[src/rtl/uart_rx_cfg.sv]
// Configurable UART receiver: synchronised line, oversampled 3-sample majority vote,
// optional parity, 1/2 stop bits, valid/ready word hand-off with overrun pulse.
module uart_rx_cfg #(
  parameter int unsigned CLK_FREQ   = 100_000_000,
  parameter int unsigned BAUD_RATE  = 115200,
  parameter int unsigned OVERSAMPLE = 16,
  parameter int unsigned DATA_BITS  = 8,
  parameter int unsigned PARITY     = 0,
  parameter int unsigned STOP_BITS  = 1
) (
  input  logic                 clk,
  input  logic                 rst,
  input  logic                 rx,
  output logic [DATA_BITS-1:0] data_out,
  output logic                 data_valid,
  input  logic                 data_ready,
  output logic                 parity_err,
  output logic                 frame_err,
  output logic                 overrun,
  output logic                 busy
);
  localparam int unsigned DIV_RAW = CLK_FREQ / (BAUD_RATE * OVERSAMPLE);
  localparam int unsigned DIV     = (DIV_RAW < 1) ? 1 : DIV_RAW;
  localparam int unsigned DIV_W   = (DIV > 1) ? $clog2(DIV) : 1;
  localparam int unsigned S_W     = $clog2(OVERSAMPLE);
  localparam int unsigned M       = OVERSAMPLE / 2;
  localparam int unsigned BC_W    = 4;

  localparam logic [DIV_W-1:0] DIV_LAST  = DIV_W'(DIV - 1);
  localparam logic [S_W-1:0]   SMP_PRE   = S_W'(M - 1);
  localparam logic [S_W-1:0]   SMP_MID   = S_W'(M);
  localparam logic [S_W-1:0]   SMP_DEC   = S_W'(M + 1);
  localparam logic [S_W-1:0]   SMP_LAST  = S_W'(OVERSAMPLE - 1);
  localparam logic [BC_W-1:0]  DATA_LAST = BC_W'(DATA_BITS - 1);
  localparam logic [BC_W-1:0]  STOP_LAST = BC_W'(STOP_BITS - 1);

  typedef enum logic [2:0] {
    ST_IDLE,
    ST_START,
    ST_DATA,
    ST_PARITY,
    ST_STOP
  } state_t;

  state_t               r_state;
  state_t               w_next;
  logic [DIV_W-1:0]     r_div_cnt;
  logic                 r_rx_meta;
  logic                 r_rx_sync;
  logic                 r_armed;
  logic [S_W-1:0]       r_s;
  logic                 r_smp_a;
  logic                 r_smp_b;
  logic [BC_W-1:0]      r_bit_cnt;
  logic [DATA_BITS-1:0] r_shift;
  logic                 r_par_pend;
  logic                 r_frm_pend;
  logic                 r_done;
  logic [DATA_BITS-1:0] r_data;
  logic                 r_valid;
  logic                 r_par_err;
  logic                 r_frm_err;
  logic                 r_overrun;

  logic                 w_tick;
  logic [S_W-1:0]       w_s;
  logic                 w_dec;
  logic                 w_bit_end;
  logic                 w_maj;
  logic                 w_par_exp;
  logic                 w_start;
  logic                 w_glitch;
  logic                 w_shift;
  logic                 w_par_chk;
  logic                 w_stop_chk;
  logic                 w_frame_end;

  // Tick generator and line synchroniser
  always_ff @(posedge clk) begin
    if (rst) begin
      r_div_cnt <= '0;
      r_rx_meta <= 1'b1;
      r_rx_sync <= 1'b1;
    end else begin
      r_div_cnt <= (r_div_cnt == DIV_LAST) ? '0 : r_div_cnt + 1'b1;
      r_rx_meta <= rx;
      r_rx_sync <= r_rx_meta;
    end
  end

  // w_s is the sample index of the current tick; the start-detect tick is index 0
  always_comb begin
    w_tick    = (r_div_cnt == DIV_LAST);
    w_s       = (r_s == SMP_LAST) ? '0 : r_s + 1'b1;
    w_dec     = w_tick && (w_s == SMP_DEC);
    w_bit_end = w_tick && (w_s == SMP_LAST);
    w_maj     = (r_smp_a & r_smp_b) | (r_smp_a & r_rx_sync) | (r_smp_b & r_rx_sync);
    w_par_exp = (PARITY == 1) ? ~(^r_shift) : (^r_shift);
  end

  always_ff @(posedge clk) begin
    if (rst) begin
      r_state <= ST_IDLE;
    end else begin
      r_state <= w_next;
    end
  end

  always_comb begin
    w_next = r_state;
    unique case (r_state)
      ST_IDLE: begin
        if (w_tick && r_armed && !r_rx_sync) w_next = ST_START;
      end
      ST_START: begin
        if (w_dec && w_maj)  w_next = ST_IDLE;
        else if (w_bit_end)  w_next = ST_DATA;
      end
      ST_DATA: begin
        if (w_bit_end && (r_bit_cnt == DATA_LAST))
          w_next = (PARITY != 0) ? ST_PARITY : ST_STOP;
      end
      ST_PARITY: begin
        if (w_bit_end) w_next = ST_STOP;
      end
      ST_STOP: begin
        if (w_dec && (r_bit_cnt == STOP_LAST)) w_next = ST_IDLE;
      end
      default: w_next = ST_IDLE;
    endcase
  end

  always_comb begin
    busy        = (r_state != ST_IDLE);
    w_start     = (r_state == ST_IDLE) && w_tick && r_armed && !r_rx_sync;
    w_glitch    = (r_state == ST_START) && w_dec && w_maj;
    w_shift     = (r_state == ST_DATA) && w_dec;
    w_par_chk   = (r_state == ST_PARITY) && w_dec;
    w_stop_chk  = (r_state == ST_STOP) && w_dec;
    w_frame_end = w_stop_chk && (r_bit_cnt == STOP_LAST);
  end

  // Arming only counts idle-line samples, so a held-low break yields one frame
  always_ff @(posedge clk) begin
    if (rst) begin
      r_armed <= 1'b0;
    end else if (w_start) begin
      r_armed <= 1'b0;
    end else if ((r_state == ST_IDLE) && w_tick && r_rx_sync) begin
      r_armed <= 1'b1;
    end
  end

  always_ff @(posedge clk) begin
    if (rst) begin
      r_s       <= '0;
      r_smp_a   <= 1'b1;
      r_smp_b   <= 1'b1;
      r_bit_cnt <= '0;
    end else begin
      if (w_start)     r_s <= '0;
      else if (w_tick) r_s <= w_s;
      if (w_tick && (w_s == SMP_PRE)) r_smp_a <= r_rx_sync;
      if (w_tick && (w_s == SMP_MID)) r_smp_b <= r_rx_sync;
      if (w_next != r_state)
        r_bit_cnt <= '0;
      else if (w_bit_end && ((r_state == ST_DATA) || (r_state == ST_STOP)))
        r_bit_cnt <= r_bit_cnt + 1'b1;
    end
  end

  always_ff @(posedge clk) begin
    if (rst) begin
      r_shift    <= '0;
      r_par_pend <= 1'b0;
      r_frm_pend <= 1'b0;
      r_done     <= 1'b0;
    end else begin
      r_done <= w_frame_end;
      if (w_start) begin
        r_par_pend <= 1'b0;
        r_frm_pend <= 1'b0;
      end
      if (w_shift)    r_shift    <= {w_maj, r_shift[DATA_BITS-1:1]};
      if (w_par_chk)  r_par_pend <= (w_maj != w_par_exp);
      if (w_stop_chk) r_frm_pend <= r_frm_pend | ~w_maj;
    end
  end

  // A word completing while the held one is being consumed replaces it without a bubble
  always_ff @(posedge clk) begin
    if (rst) begin
      r_data    <= '0;
      r_valid   <= 1'b0;
      r_par_err <= 1'b0;
      r_frm_err <= 1'b0;
      r_overrun <= 1'b0;
    end else begin
      r_overrun <= 1'b0;
      if (r_done) begin
        if (!r_valid || data_ready) begin
          r_data    <= r_shift;
          r_par_err <= r_par_pend;
          r_frm_err <= r_frm_pend;
          r_valid   <= 1'b1;
        end else begin
          r_overrun <= 1'b1;
        end
      end else if (r_valid && data_ready) begin
        r_valid <= 1'b0;
      end
    end
  end

  assign data_out   = r_data;
  assign data_valid = r_valid;
  assign parity_err = r_par_err;
  assign frame_err  = r_frm_err;
  assign overrun    = r_overrun;

endmodule
[config.mk]
export PLATFORM = ihp-sg13g2
export DESIGN_NAME = uart_rx_cfg
export DESIGN_NICKNAME = d
export VERILOG_FILES = /design/src/rtl/uart_rx_cfg.sv
export SDC_FILE = /design/constraint.sdc
export NUM_CORES = 1
export LEC_CHECK = 0
export BUFFER_PORTS_ARGS = -buffer_cell sg13g2_buf_1
export CELL_PAD_IN_SITES_DETAIL_PLACEMENT = 0
export CELL_PAD_IN_SITES_GLOBAL_PLACEMENT = 2
export CORE_ASPECT_RATIO = 1.1
export CORE_MARGIN = 18
export CORE_UTILIZATION = 41
export DETAILED_ROUTE_END_ITERATION = 8
export GPL_TIMING_DRIVEN = 0
export PLACE_DENSITY = 0.9
export SLEW_MARGIN = 30
export SYNTH_ARGS = -nofsm -noshare
export SYNTH_HDL_FRONTEND = slang
export SYNTH_SLANG_ARGS = --single-unit
export TNS_END_PERCENT = 10
[constraint.sdc]
create_clock -name clk -period 1.42 [get_ports clk]
set_input_delay 0.071 -clock clk [delete_from_list [all_inputs] [get_ports clk]]
set_output_delay 0.071 -clock clk [all_outputs]
set_load 0.005 [all_outputs]
Word-level counts from Yosys, hierarchy flattened
Cells that the tools add are included.

word-level totals
  input port bits = 4
  bits in registers = 45
  logic and storage cells = 94
  output and inout port bits = 13

operators by class
  muxes and demuxes = 15
  bitwise operators = 8
  add/subtract/negate cells = 3
  reductions and logical operators = 36
  equality and inequality tests = 14

operators by type and width
  kind                   count
  $logic_and A1 B1 Y1    19
  $mux W3                6
  $eq A4 B4 Y1 const B   4
  $pmux W3 S5            1
  $add A4 B1 Y4 const B  2
  $eq A4 B3 Y1 const B   2
  $reduce_or A2 Y1       4
  $reduce_xor A8 Y1      1
  $mux W1                7
  $add A6 B1 Y6 const B  1
  $eq A3 B2 Y1 const B   2
  $eq A6 B6 Y1 const B   1
  $reduce_bool A2 Y1     3
  $logic_not A4 Y1       1
  $mux W4                1
  $reduce_and A2 Y1      2
  $and A1 B1 Y1          3
  $eq A3 B1 Y1 const B   1
  $eq A3 B3 Y1 const B   1
  $logic_not A3 Y1       1
  $ne A3 B3 Y1           1
  $or A1 B1 Y1           3
  $reduce_bool A3 Y1     1
  $logic_not A1 Y1       2
  other kinds (4)        6

Longest topological paths before layout
Gate-level depths: netlist of the first run.

  word-level depth = 9
  depth in mapped cells = 8
  depth with buffers taken out = 5

Least setup slack after synthesis of the first run
No wires, ideal clock.

  kind = reg2reg
  from = register r_div_cnt[0]
  to = register r_smp_a
  arrival time = 1.015 ns
  path buffers = 1
  data required time = 1.301 ns
  path slack = 0.286 ns
  stages on the path, launching flop included = 7
  period minus slack after synthesis = 1.134 ns
  path through = dfrbpq_1 and2_2 buf_8 nand4_1 nor3_1 mux2_1 or2_1

on the way
  word-level cells in the longest chain between the ends = 2

RTL lines
  item                    RTL line  text
  from (decl)             47        logic [DIV_W-1:0] r_div_cnt;
  from (signal assigned)  85        r_div_cnt <= (r_div_cnt == DIV_LAST) ? '0 : r_div_cnt + 1'b1;
  $eq A6 B6 Y1            93        w_tick = (r_div_cnt == DIV_LAST);
  $logic_and A1 B1 Y1     163       if (w_tick && (w_s == SMP_PRE)) r_smp_a <= r_rx_sync;
  to (signal assigned)    163
  to (decl)               52        logic r_smp_a;

Every way passes these cells.
A chain may end at the register's enable or synchronous reset.

Final worst setup path of the first run
  from = register r_div_cnt[0]
  to = register r_shift[4]

on the way
  word-level cells in the longest chain between the ends = 3

RTL lines
  item                  RTL line  text
  $eq A6 B6 Y1          93
  $logic_and A1 B1 Y1   95        w_dec = w_tick && (w_s == SMP_DEC);
  $logic_and A1 B1 Y1   137       w_shift = (r_state == ST_DATA) && w_dec;
  to (signal assigned)  184       if (w_shift) r_shift <= {w_maj, r_shift[DATA_BITS-1:1]};
  to (decl)             55        logic [DATA_BITS-1:0] r_shift;

Every way passes these cells.

==> results by group, run 1 <==
Finish
  – Layout cell share with drive strength beyond 1: about 6.9%
  – Register area: ~0.0022 mm2
  – Multi-input logic area: about 0.0017 mm2
  – Non-Filler Instances: between 300 and 400
  – Ant diodes: 0
  – Synth-to-layout area growth: 17.9%
  – Filler instances: ~600
  – Final nets: 320
  – Cell area after layout: ~0.0048 mm2

Drt
  – Routed vias/inst: ~5.4
  – WL Metal3: 2820 um
  – WL Metal4: about 76 um
  – First DRT Iteration DRCs: 65
  – Detail Route Antenna Nets: 0
  – Per-cell routed wire length: approximately 20 um
  – DR vias: 1,707
  – Top routing layer used: Metal4
  – Routed Wire Length: between 6000 and 7000 um
  – Wl on Metal2: 3460 um
  – DRT Pass-1 Iters: 4
  – Residual DRC count: 0

Floorplanning
  – Tap cell count: 0
  – # IOs: 17
  – Initial Util: approximately 42%
  – DIE AREA: approximately 0.018 mm2
  – # rows: 27
  – Die Ht: around 140 um
  – DIE WIDTH: approximately 130 um
  – CORE AREA: between 0.009 and 0.01 mm2

Clock tree
  – Clock transition at path regs: roughly 0.05 ns
  – Worst-case clock buffer depth: 2
  – Clock Latency Late Sink: approximately 0.24 ns
  – Num Clock Sinks: 45
  – Max H-tree Level: 3
  – Total CTS buffers: 9
  – Root buffer cell: buf_4
  – CTS tree: done

Pwr
  – Maximum vdd drop: 0.00473 V
  – Power Dens Cells: between 400 and 500 mW/mm2
  – Sequential fraction of design power: between 70 and 80%
  – Internal: 1.96 mW
  – Leakage Power: between 300 and 400 nW
  – Net switching share of the total power: between 10% and 20%
  – Clock group share of total power: a little under a quarter
  – NetSw: 0.332 mW
  – Combinational share of power: approximately 2.3%

GRT
  – Largest net degree at the start of global routing: 9
  – First-pass GRT wire length: roughly 11,000 um
  – All-Layer GR Usage: between 5 and 6%
  – GRT overflow: 0
  – Initial antenna violation count: 0
  – Vias in the first global route: 1,793

Placement
  – Detailed placement HPWL: 4700 um
  – Buffers on Ports: 15
  – RePlAce Congestion: ~0.45
  – Placed Cells: 300
  – Placed Area: between 0.004 and 0.005 mm2

Critical path
  – Arrival time worst endpoint: roughly 1.5 ns
  – Critical path's slowest cell: dfrbpq_2
  – Setup Crit Path Kind: reg2reg
  – CP Max Fanout: 8
  – Worst Setup Start Kind: register
  – Critical path data required time: about 1.5 ns
  – Worst Setup End Kind: register
  – Max stage delay on crit path: ~0.21 ns
  – Crit path cell chain: and2_2 -> buf_8 -> buf_4 -> and3_1 -> buf_8 -> nand4_1 -> buf_4 -> mux2_1 -> and2_1

Timing
  – Min Tclk post-route: about 1.3 ns
  – Worst rel slew slack: 88.3%
  – FMAX: around 750 MHz
  – Least-Margin Pin Slew: approximately 0.3 ns
  – Final hold violations: 0
  – Max-slew violation count: 0
  – Clock skew: roughly 0.0084 ns
  – Final setup fails: 0
  – RSZ-0062 raised after global routing: false
  – Max-fanout violation count: 0
  – Setup TNS: 0 ns
  – Post-route clock period utilization: a little over nine tenths

Synthesis
  – Sequential element share of the synthesized area: between 50% and 60%
  – Top-area cell type share of the netlist area: between 50% and 60%
  – Unique masters post-synth: 29
  – Synthesized area per cell: about 18 um2
  – Dominant cells by area after synthesis: dfrbpq_1, nand2_1, a21oi_1, mux2_1, xnor2_1
  – Yosys reg bits: 45
  – Syn. warnings: 1
  – Cell count after synthesis: roughly 230
  – Mapped cell area: between 0.004 and 0.005 mm2
  – Synth area leader: dfrbpq_1

Hold path
  – Worst Hold Class: in2reg

Outcome
  – Status: completed

Job
  – Max-Cap Viols: 0
power groups by stage:
| stage | Sequential, mW | Combinational, mW | Clock [mW] |
|---|---|---|---|
| floorplan | 1.73 | 0.0324 | 0 |
| global placement | 1.74 | 0.0404 | 0 |
| detailed placement | 1.74 | 0.0439 | 0 |
| CTS | 1.71 | 0.0507 | 0.560 |
| global route | 1.71 | 0.0608 | 0.619 |
| finish | 1.71 | 0.0520 | 0.532 |
synth_stat cells:
| library cell | instances |
|---|---|
| a21oi_1 | 22 |
| xor2_1 | 6 |
| buf_2 | 1 |
| and4_1 | 4 |
| tiehi | 1 |
| inv_1 | 11 |
| xnor2_1 | 12 |
| a22oi_1 | 2 |
| nor3_1 | 7 |
| buf_1 | 5 |
| nand2_2 | 1 |
| mux2_1 | 10 |
| and3_1 | 2 |
| nor2b_1 | 5 |
| nor2_1 | 10 |
| nand3b_1 | 1 |
| buf_4 | 1 |
| nor2b_2 | 1 |
| buf_8 | 2 |
| dfrbpq_1 | 45 |
| nand3_1 | 7 |
| nand2_1 | 34 |
| and2_2 | 1 |
| nor4_1 | 9 |
| or2_1 | 3 |
| and2_1 | 11 |
| nand2b_1 | 6 |
| nand4_1 | 9 |
| o21ai_1 | 4 |
metrics by stage:
step | utilization [%] | setup slack, ns | hold slack, ns | power (mW)
global route | 49.8 | 0.00779 | 0.0566 | 2.39
detailed placement | 47.3 | -0.0962 | 0.225 | 1.78
finish | 49.8 | 0.0903 | 0.0634 | 2.30
CTS | 49.6 | 0.0135 | 0.0472 | 2.32
floorplan | - | 0.286 | 0.176 | 1.77
global placement | 46.7 | 0.108 | 0.235 | 1.78
critical path: cells and delay by family, from the launching register on:
family	cells	cell delay (ns)
simple gates	4	0.46
mux	1	0.14
buf+inv	4	0.41
flops	1	0.21
path summary, 6_finish.rpt:
kind	depth (start not counted)	startpoint	to	slack [ns]
worst max-delay path	9	r_div_cnt[0]	r_shift[4]	0.09
worst min-delay path	3	data_ready	overrun	0.06
worst max register to register	9	r_div_cnt[0]	r_shift[4]	0.09
worst min register to register	1	r_div_cnt[0]	r_div_cnt[0]	0.28
layer usage:
metal / global-route usage [%] / up-vias
Metal1: - / 952
Metal2: 13.5 / 739
Metal3: 8.32 / 16
Metal4: 0 / 0
Metal5: 0 / -
cells by family (layout without fill, tap and decap cells):
group / Yosys count / after routing / synth area share, %
compound gates: 28 / 28 / 6.31
xor+xnor: 18 / 18 / 6.41
buf+inv: 20 / 60 / 4.09
flops: 45 / 45 / 54.0
mux: 10 / 10 / 4.45
other cells: 1 / 45 / 0.178
simple gates: 111 / 111 / 24.5
cell usage in the layout, fill, tap and decap left out, types with 3 or more instances in the layout:
cell	instances
a21oi_1	22
and2_1	11
and4_1	4
buf_1	26
buf_4	13
buf_8	3
dfrbpq_1	44
inv_1	14
mux2_1	10
nand2_1	34
nand2b_1	6
nand3_1	7
nand4_1	9
nor2_1	10
nor2b_1	5
nor3_1	7
nor4_1	9
o21ai_1	4
or2_1	3
tiehi	45
xnor2_1	12
xor2_1	6
timing repair:
item | 4_1_cts | 5_1_grt
pin swaps | 3 | 1
endpoints found under the hold margin | 2 | 0
endpoints found under the setup margin | 19 | 17
hold buffers | 2 | 0
setup buffers | 2 | 1
resized for setup | 2 | 3
state kept, by name (all words and copies together), names as in the netlist, 3 cells and up:
register	flops
data_out	8
r_bit_cnt	4
r_div_cnt	6
r_s	4
r_shift	8
r_state	3
cell type report:
type | count | share of cell area (%)
flip-flops and latches | 45 | 45.9
multi-input cells | 167 | 35.4
tie cells | 45 | 6.79
repair buffers | 28 | 5.43
clock buffers | 9 | 2.72
plain buffers | 9 | 2.23
inverters | 11 | 1.25
clock inverters | 3 | 0.340
Power figures use the tool's default switching activity.
==> run 2, diff against run 1 <==
Settings changed: ABC_AREA from default to 1, CORE_UTILIZATION 41 to 39, PLACE_DENSITY 0.9 to 0.89.
==> results by group, run 2 <==
Outcome
  – Status: completed

Drt
  – DR vias: ~1,600
  – First DRT Iteration DRCs: 57
  – Routed Wire Length: 5690 um
  – Per-cell routed wire length: around 17 um
  – Routed vias/inst: roughly 5
  – DRT Pass-1 Iters: 4
  – Detail Route Antenna Nets: 0
  – Residual DRC count: 0

Placement
  – Placed Area: ~0.0044 mm2
  – Buffers on Ports: 16
  – RePlAce Congestion: roughly 0.45
  – Detailed placement HPWL: about 4300 um

Pwr
  – Pwr Total: 2.27 mW
  – Power Dens Cells: 494 mW/mm2
  – Leakage Power: approximately 330 nW
  – Maximum vdd drop: roughly 0.0035 V

GRT
  – Initial antenna violation count: 0
  – GRT overflow: 0
  – First-pass GRT wire length: slightly above 9000 um
  – Largest net degree at the start of global routing: 9
  – All-Layer GR Usage: 4.58%
  – Vias in the first global route: 1,673

Clock tree
  – Clock transition at path regs: ~0.050 ns
  – Num Clock Sinks: 45
  – Max H-tree Level: 3
  – Total CTS buffers: 9
  – Root buffer cell: buf_4
  – Worst-case clock buffer depth: 2
  – Clock Latency Late Sink: 0.23 ns
  – CTS tree: done

Timing
  – Final hold violations: 0
  – Setup TNS: 0 ns
  – Clock skew: between 0.003 and 0.004 ns
  – Post-route clock period utilization: 89.8%
  – Least-Margin Pin Slew: approximately 0.23 ns
  – Max-fanout violation count: 0
  – Max-slew violation count: 0
  – FMAX: roughly 780 MHz
  – Min Tclk post-route: 1.28 ns
  – Worst rel slew slack: between 90% and 100%
  – Final setup fails: 0

Synthesis
  – List of most frequent post-synthesis cells: dfrbpq_1, inv_1, a21oi_1
  – Mapped cell area: ~0.0039 mm2
  – Top-area cell type share of the netlist area: 56.1%
  – Cell count after synthesis: 244
  – Synthesized area per cell: ~16 um2
  – Unique masters post-synth: 24
  – Yosys reg bits: between 40 and 50
  – Synth area leader: dfrbpq_1
  – Sequential element share of the synthesized area: 56.1%
  – Most frequent cell after synthesis: dfrbpq_1
  – Syn. warnings: 1
  – Dominant cells by area after synthesis: dfrbpq_1, a21oi_1, o21ai_1, inv_1, xnor2_1
  – Main synth FF type: dfrbpq_1

Critical path
  – Worst Setup End Kind: register
  – Max stage delay on crit path: 0.21 ns
  – FF-to-FF End: r_shift[4]
  – Arrival time worst endpoint: 1.38 ns
  – Critical path data required time: ~1.5 ns
  – R2r worst-path depth: 10
  – Crit path cell chain: nand2_2 -> nor2_2 -> nand3_1 -> nor2b_2 -> inv_1 -> nor2_2 -> buf_4 -> buf_4 -> o21ai_1 -> a21oi_1
  – FF-to-FF Start: r_div_cnt[4]
  – Critical path's slowest cell: dfrbpq_1
  – Worst Setup Start Kind: register
  – R2R setup slack: approximately 0.14 ns
  – CP Max Fanout: 8
  – Setup Crit Path Kind: reg2reg

Floorplanning
  – # rows: 27
  – CORE AREA: 0.00970 mm2
  – DIE WIDTH: 132 um
  – DIE AREA: around 0.019 mm2
  – Tap cell count: 0
  – Die Ht: between 100 and 150 um
  – # IOs: 17
  – Initial Util: between 40 and 50%

Hold path
  – Worst Hold Class: in2reg
  – HP Start: data_ready
  – Hold Path Cell Cnt: 3
  – Worst hold endpoint: overrun

Finish
  – Cell area after layout: 0.00460 mm2
  – Multi-input logic area: approximately 0.0015 mm2
  – Final nets: about 330
  – Layout cell share with drive strength beyond 1: between 8 and 9%
  – Filler instances: between 600 and 700
  – Synth-to-layout area growth: 17.1%
  – Ant diodes: 0
  – Most frequent cells in the layout: dfrbpq_1, tiehi, inv_1, a21oi_1, buf_1
  – Register area: between 0.002 and 0.0025 mm2

Job
  – Max-Cap Viols: 0
## run 2: cell types whose count changed in the layout (fill, tap and decap cells not counted), sizes merged, moves of 10 or more
cell and change:
nor2 +11, mux2 -10, o21ai +21, nor3 +12
nand2 -10, inv +27, and2 -12
## run 2: worst max-delay path by stage
stage / start / endpoint / slack (ns) / depth (start not counted)
after global placement: r_div_cnt[4] / r_bit_cnt[2] / 0.14 / 8
final: r_div_cnt[4] / r_shift[4] / 0.14 / 10
after floorplan: r_div_cnt[4] / r_bit_cnt[1] / 0.36 / 8
after global routing: r_div_cnt[4] / r_shift[6] / -0.0009 / 10
after detailed placement: r_div_cnt[4] / r_shift[4] / 0.08 / 10
after CTS: r_div_cnt[4] / r_shift[4] / 0.06 / 10
## run 2: repair_timing
item,4_1_cts,5_1_grt
resized for setup,0,2
setup endpoints to repair,0,7
hold endpoints to repair,1,0
hold buffers,1,0
setup buffers,0,2
## run 2: cell type report
cell class | count | share of cell area (%)
flip-flops and latches | 45 | 47.9
inverters | 38 | 4.65
clock inverters | 3 | 0.355
multi-input cells | 155 | 31.7
tie cells | 45 | 7.10
plain buffers | 5 | 0.946
repair buffers | 25 | 4.46
clock buffers | 9 | 2.84
## run 2: worst max-delay path: cells and delay by family (launching register included)
kind / cells / cell delay (ns)
compound gates: 2 / 0.14
buf+inv: 3 / 0.32
flops: 1 / 0.21
simple gates: 5 / 0.49
## run 2: report_power, final
group	total, mW	internal [mW]	switching [mW]
clock	0.517	0.239	0.278
combinational	0.0481	0.0131	0.0350
sequential	1.71	1.70	0.00394
## run 2: layer usage
layer   up-vias  share of wire, %  wire length, um  GRT usage, %
Metal1      944                 -                -             -
Metal2      670                57             3220          11.8
Metal3        5                43             2440          7.17
Metal4        0              0.47               27             0
Metal5        -                 0                0             0
## run 2: kinds of logic after synthesis
| family | count (synthesis) | synth area share [%] |
|---|---|---|
| xor gates and xnor gates | 13 | 4.80 |
| other | 1 | 0.185 |
| AOI/OAI and AO/OA | 53 | 12.2 |
| DFF | 45 | 56.1 |
| buffers and inverters | 43 | 6.56 |
| and+or+nand+nor | 89 | 20.1 |
## run 2: stage by stage
step	worst slack [ns]	utilization [%]	hold slack (ns)	cells
4_1_cts	0.0629	47.1	0.0446	323
3_3_place_gp	0.141	45.0	0.229	304
6_report	0.144	47.4	0.0489	325
5_1_grt	-0.000930	47.4	0.0513	325
3_5_place_dp	0.0837	45.5	0.230	310
2_1_floorplan	0.365	-	0.124	288
==> run 3, diff against run 2 <==
Settings changed: CORE_ASPECT_RATIO 1.1 to 0.8.
==> results by group, run 3 (synthesis results as in run 2) <==
Outcome
  – Status: completed

Timing
  – Setup TNS: 0 ns
  – Min Tclk post-route: about 1.3 ns
  – Final setup fails: 0
  – FMAX: between 700 and 800 MHz
  – Worst rel slew slack: roughly 92%
  – Least-Margin Pin Slew: about 0.2 ns
  – Max-fanout violation count: 0
  – Post-route clock period utilization: around nine tenths
  – RSZ-0062 raised after global routing: false
  – Clock skew: 0.00700 ns
  – Max-slew violation count: 0
  – Final hold violations: 0

Critical path
  – FF-to-FF End: r_shift[6]
  – R2r worst-path depth: 9
  – Worst Setup Start Kind: register
  – Arrival time worst endpoint: between 1 and 1.5 ns
  – CP Max Fanout: 8
  – Critical path origin: r_div_cnt[0]
  – Crit path to: r_shift[6]
  – R2R setup slack: approximately 0.12 ns
  – Critical path data required time: 1.53 ns
  – FF-to-FF Start: r_div_cnt[0]
  – Worst Setup End Kind: register
  – Setup Crit Path Kind: reg2reg

Finish
  – Most frequent cells in the layout: dfrbpq_1, tiehi, inv_1, a21oi_1, buf_1
  – Ant diodes: 0
  – Final nets: around 330
  – Filler instances: between 600 and 700
  – Synth-to-layout area growth: 17.1%
  – Non-Filler Instances: between 300 and 400
  – Layout cell share with drive strength beyond 1: 8.31%

Floorplanning
  – # rows: 23
  – Tap cell count: 0
  – Die Ht: roughly 130 um
  – DIE AREA: between 0.015 and 0.02 mm2
  – DIE WIDTH: between 100 and 150 um
  – Initial Util: between 40% and 50%
  – CORE AREA: around 0.01 mm2
  – # IOs: 17

GRT
  – GRT overflow: 0
  – All-Layer GR Usage: 4.63%
  – Initial antenna violation count: 0
  – Vias in the first global route: around 1,800
  – First-pass GRT wire length: 9530 um
  – Largest net degree at the start of global routing: 9

Hold path
  – Hold Path Cell Cnt: 3
  – Worst Hold Class: in2reg

Clock tree
  – Clock Latency Late Sink: ~0.23 ns
  – Worst-case clock buffer depth: 2
  – Max H-tree Level: 3
  – CTS tree: done
  – Clock transition at path regs: around 0.05 ns
  – Root buffer cell: buf_4
  – Num Clock Sinks: 45
  – Total CTS buffers: 9

Drt
  – Per-cell routed wire length: roughly 18 um
  – WL Metal3: between 2000 and 3000 um
  – Residual DRC count: 0
  – Detail Route Antenna Nets: 0
  – DR vias: about 1,700
  – First DRT Iteration DRCs: 48
  – Wl on Metal2: between 2000 and 3000 um
  – WL Metal4: 16 um
  – DRT Pass-1 Iters: 2
  – Routed Wire Length: a little under 6000 um
  – Routed vias/inst: 5.13

Placement
  – Detailed placement HPWL: 4440 um
  – RePlAce Congestion: 0.491
  – Buffers on Ports: 16
  – Placed Cells: 310

Job
  – Max-Cap Viols: 0

Pwr
  – Leakage Power: approximately 330 nW
  – Maximum vdd drop: just under 0.006 V
  – Power Dens Cells: 496 mW/mm2
-- run 3: cell counts in the layout (fill, tap and decap cells not counted) --
No cell type changed its count.
-- run 3: worst max-delay path, stage by stage, from the launching register on --
cell and delay, ns:
dfrbpq_1 0.21, nor2b_2 0.15, nand3_1 0.16, nor2b_2 0.12, inv_1 0.07, nor2_2 0.10
buf_4 0.13, buf_4 0.11, o21ai_1 0.06, a21oi_1 0.07
-- run 3: metal layers --
metal,vias up,global-route usage [%],part of all wire (%)
Metal5,-,0,0
Metal4,0,0,0.28
Metal3,5,8.60,52
Metal2,716,10.1,48
Metal1,945,-,-
-- run 3: repair_timing --
item                       in CTS  in global routing
hold endpoints to repair        1                  0
setup endpoints to repair       0                  7
gates resized for setup         0                  2
hold buffers                    1                  0
setup buffers                   0                  2
-- run 3: metrics by stage --
step / hold slack [ns] / instance area [um2] / util [%] / setup WS, ns / power [mW]
floorplan: 0.124 / 4250 / - / 0.365 / 1.76
global placement: 0.228 / 4370 / 44.9 / 0.173 / 1.77
detailed placement: 0.231 / 4410 / 45.3 / 0.0824 / 1.78
CTS: 0.0410 / 4570 / 47.0 / 0.0520 / 2.31
global route: 0.0367 / 4600 / 47.3 / 0.00125 / 2.37
finish: 0.0607 / 4600 / 47.3 / 0.123 / 2.28
-- run 3: area by class of cell --
class                           count  area (um2)  share of cell area [%]
Buffer                              5        43.5                   0.946
Tie cell                           45         327                    7.10
Inverter                           38         214                    4.65
Clock inverter                      3        16.3                   0.355
Sequential cell                    45        2200                    47.9
Timing Repair Buffer               25         205                    4.46
Multi-Input combinational cell    155        1460                    31.7
Clock buffer                        9         131                    2.84
-- run 3: worst min path at each step --
stage                    start          to  slack [ns]
floorplan                  rst  data_valid        0.12
global placement            rx   r_rx_meta        0.23
detailed placement          rx   r_rx_meta        0.23
CTS                 data_ready     overrun        0.04
global route        data_ready     overrun        0.04
finish              data_ready     overrun        0.06
-- run 3: power breakdown --
group          total [mW]  internal, mW  switching (mW)
registers            1.71          1.70         0.00428
clock network       0.528         0.240           0.288
logic              0.0482        0.0131          0.0350
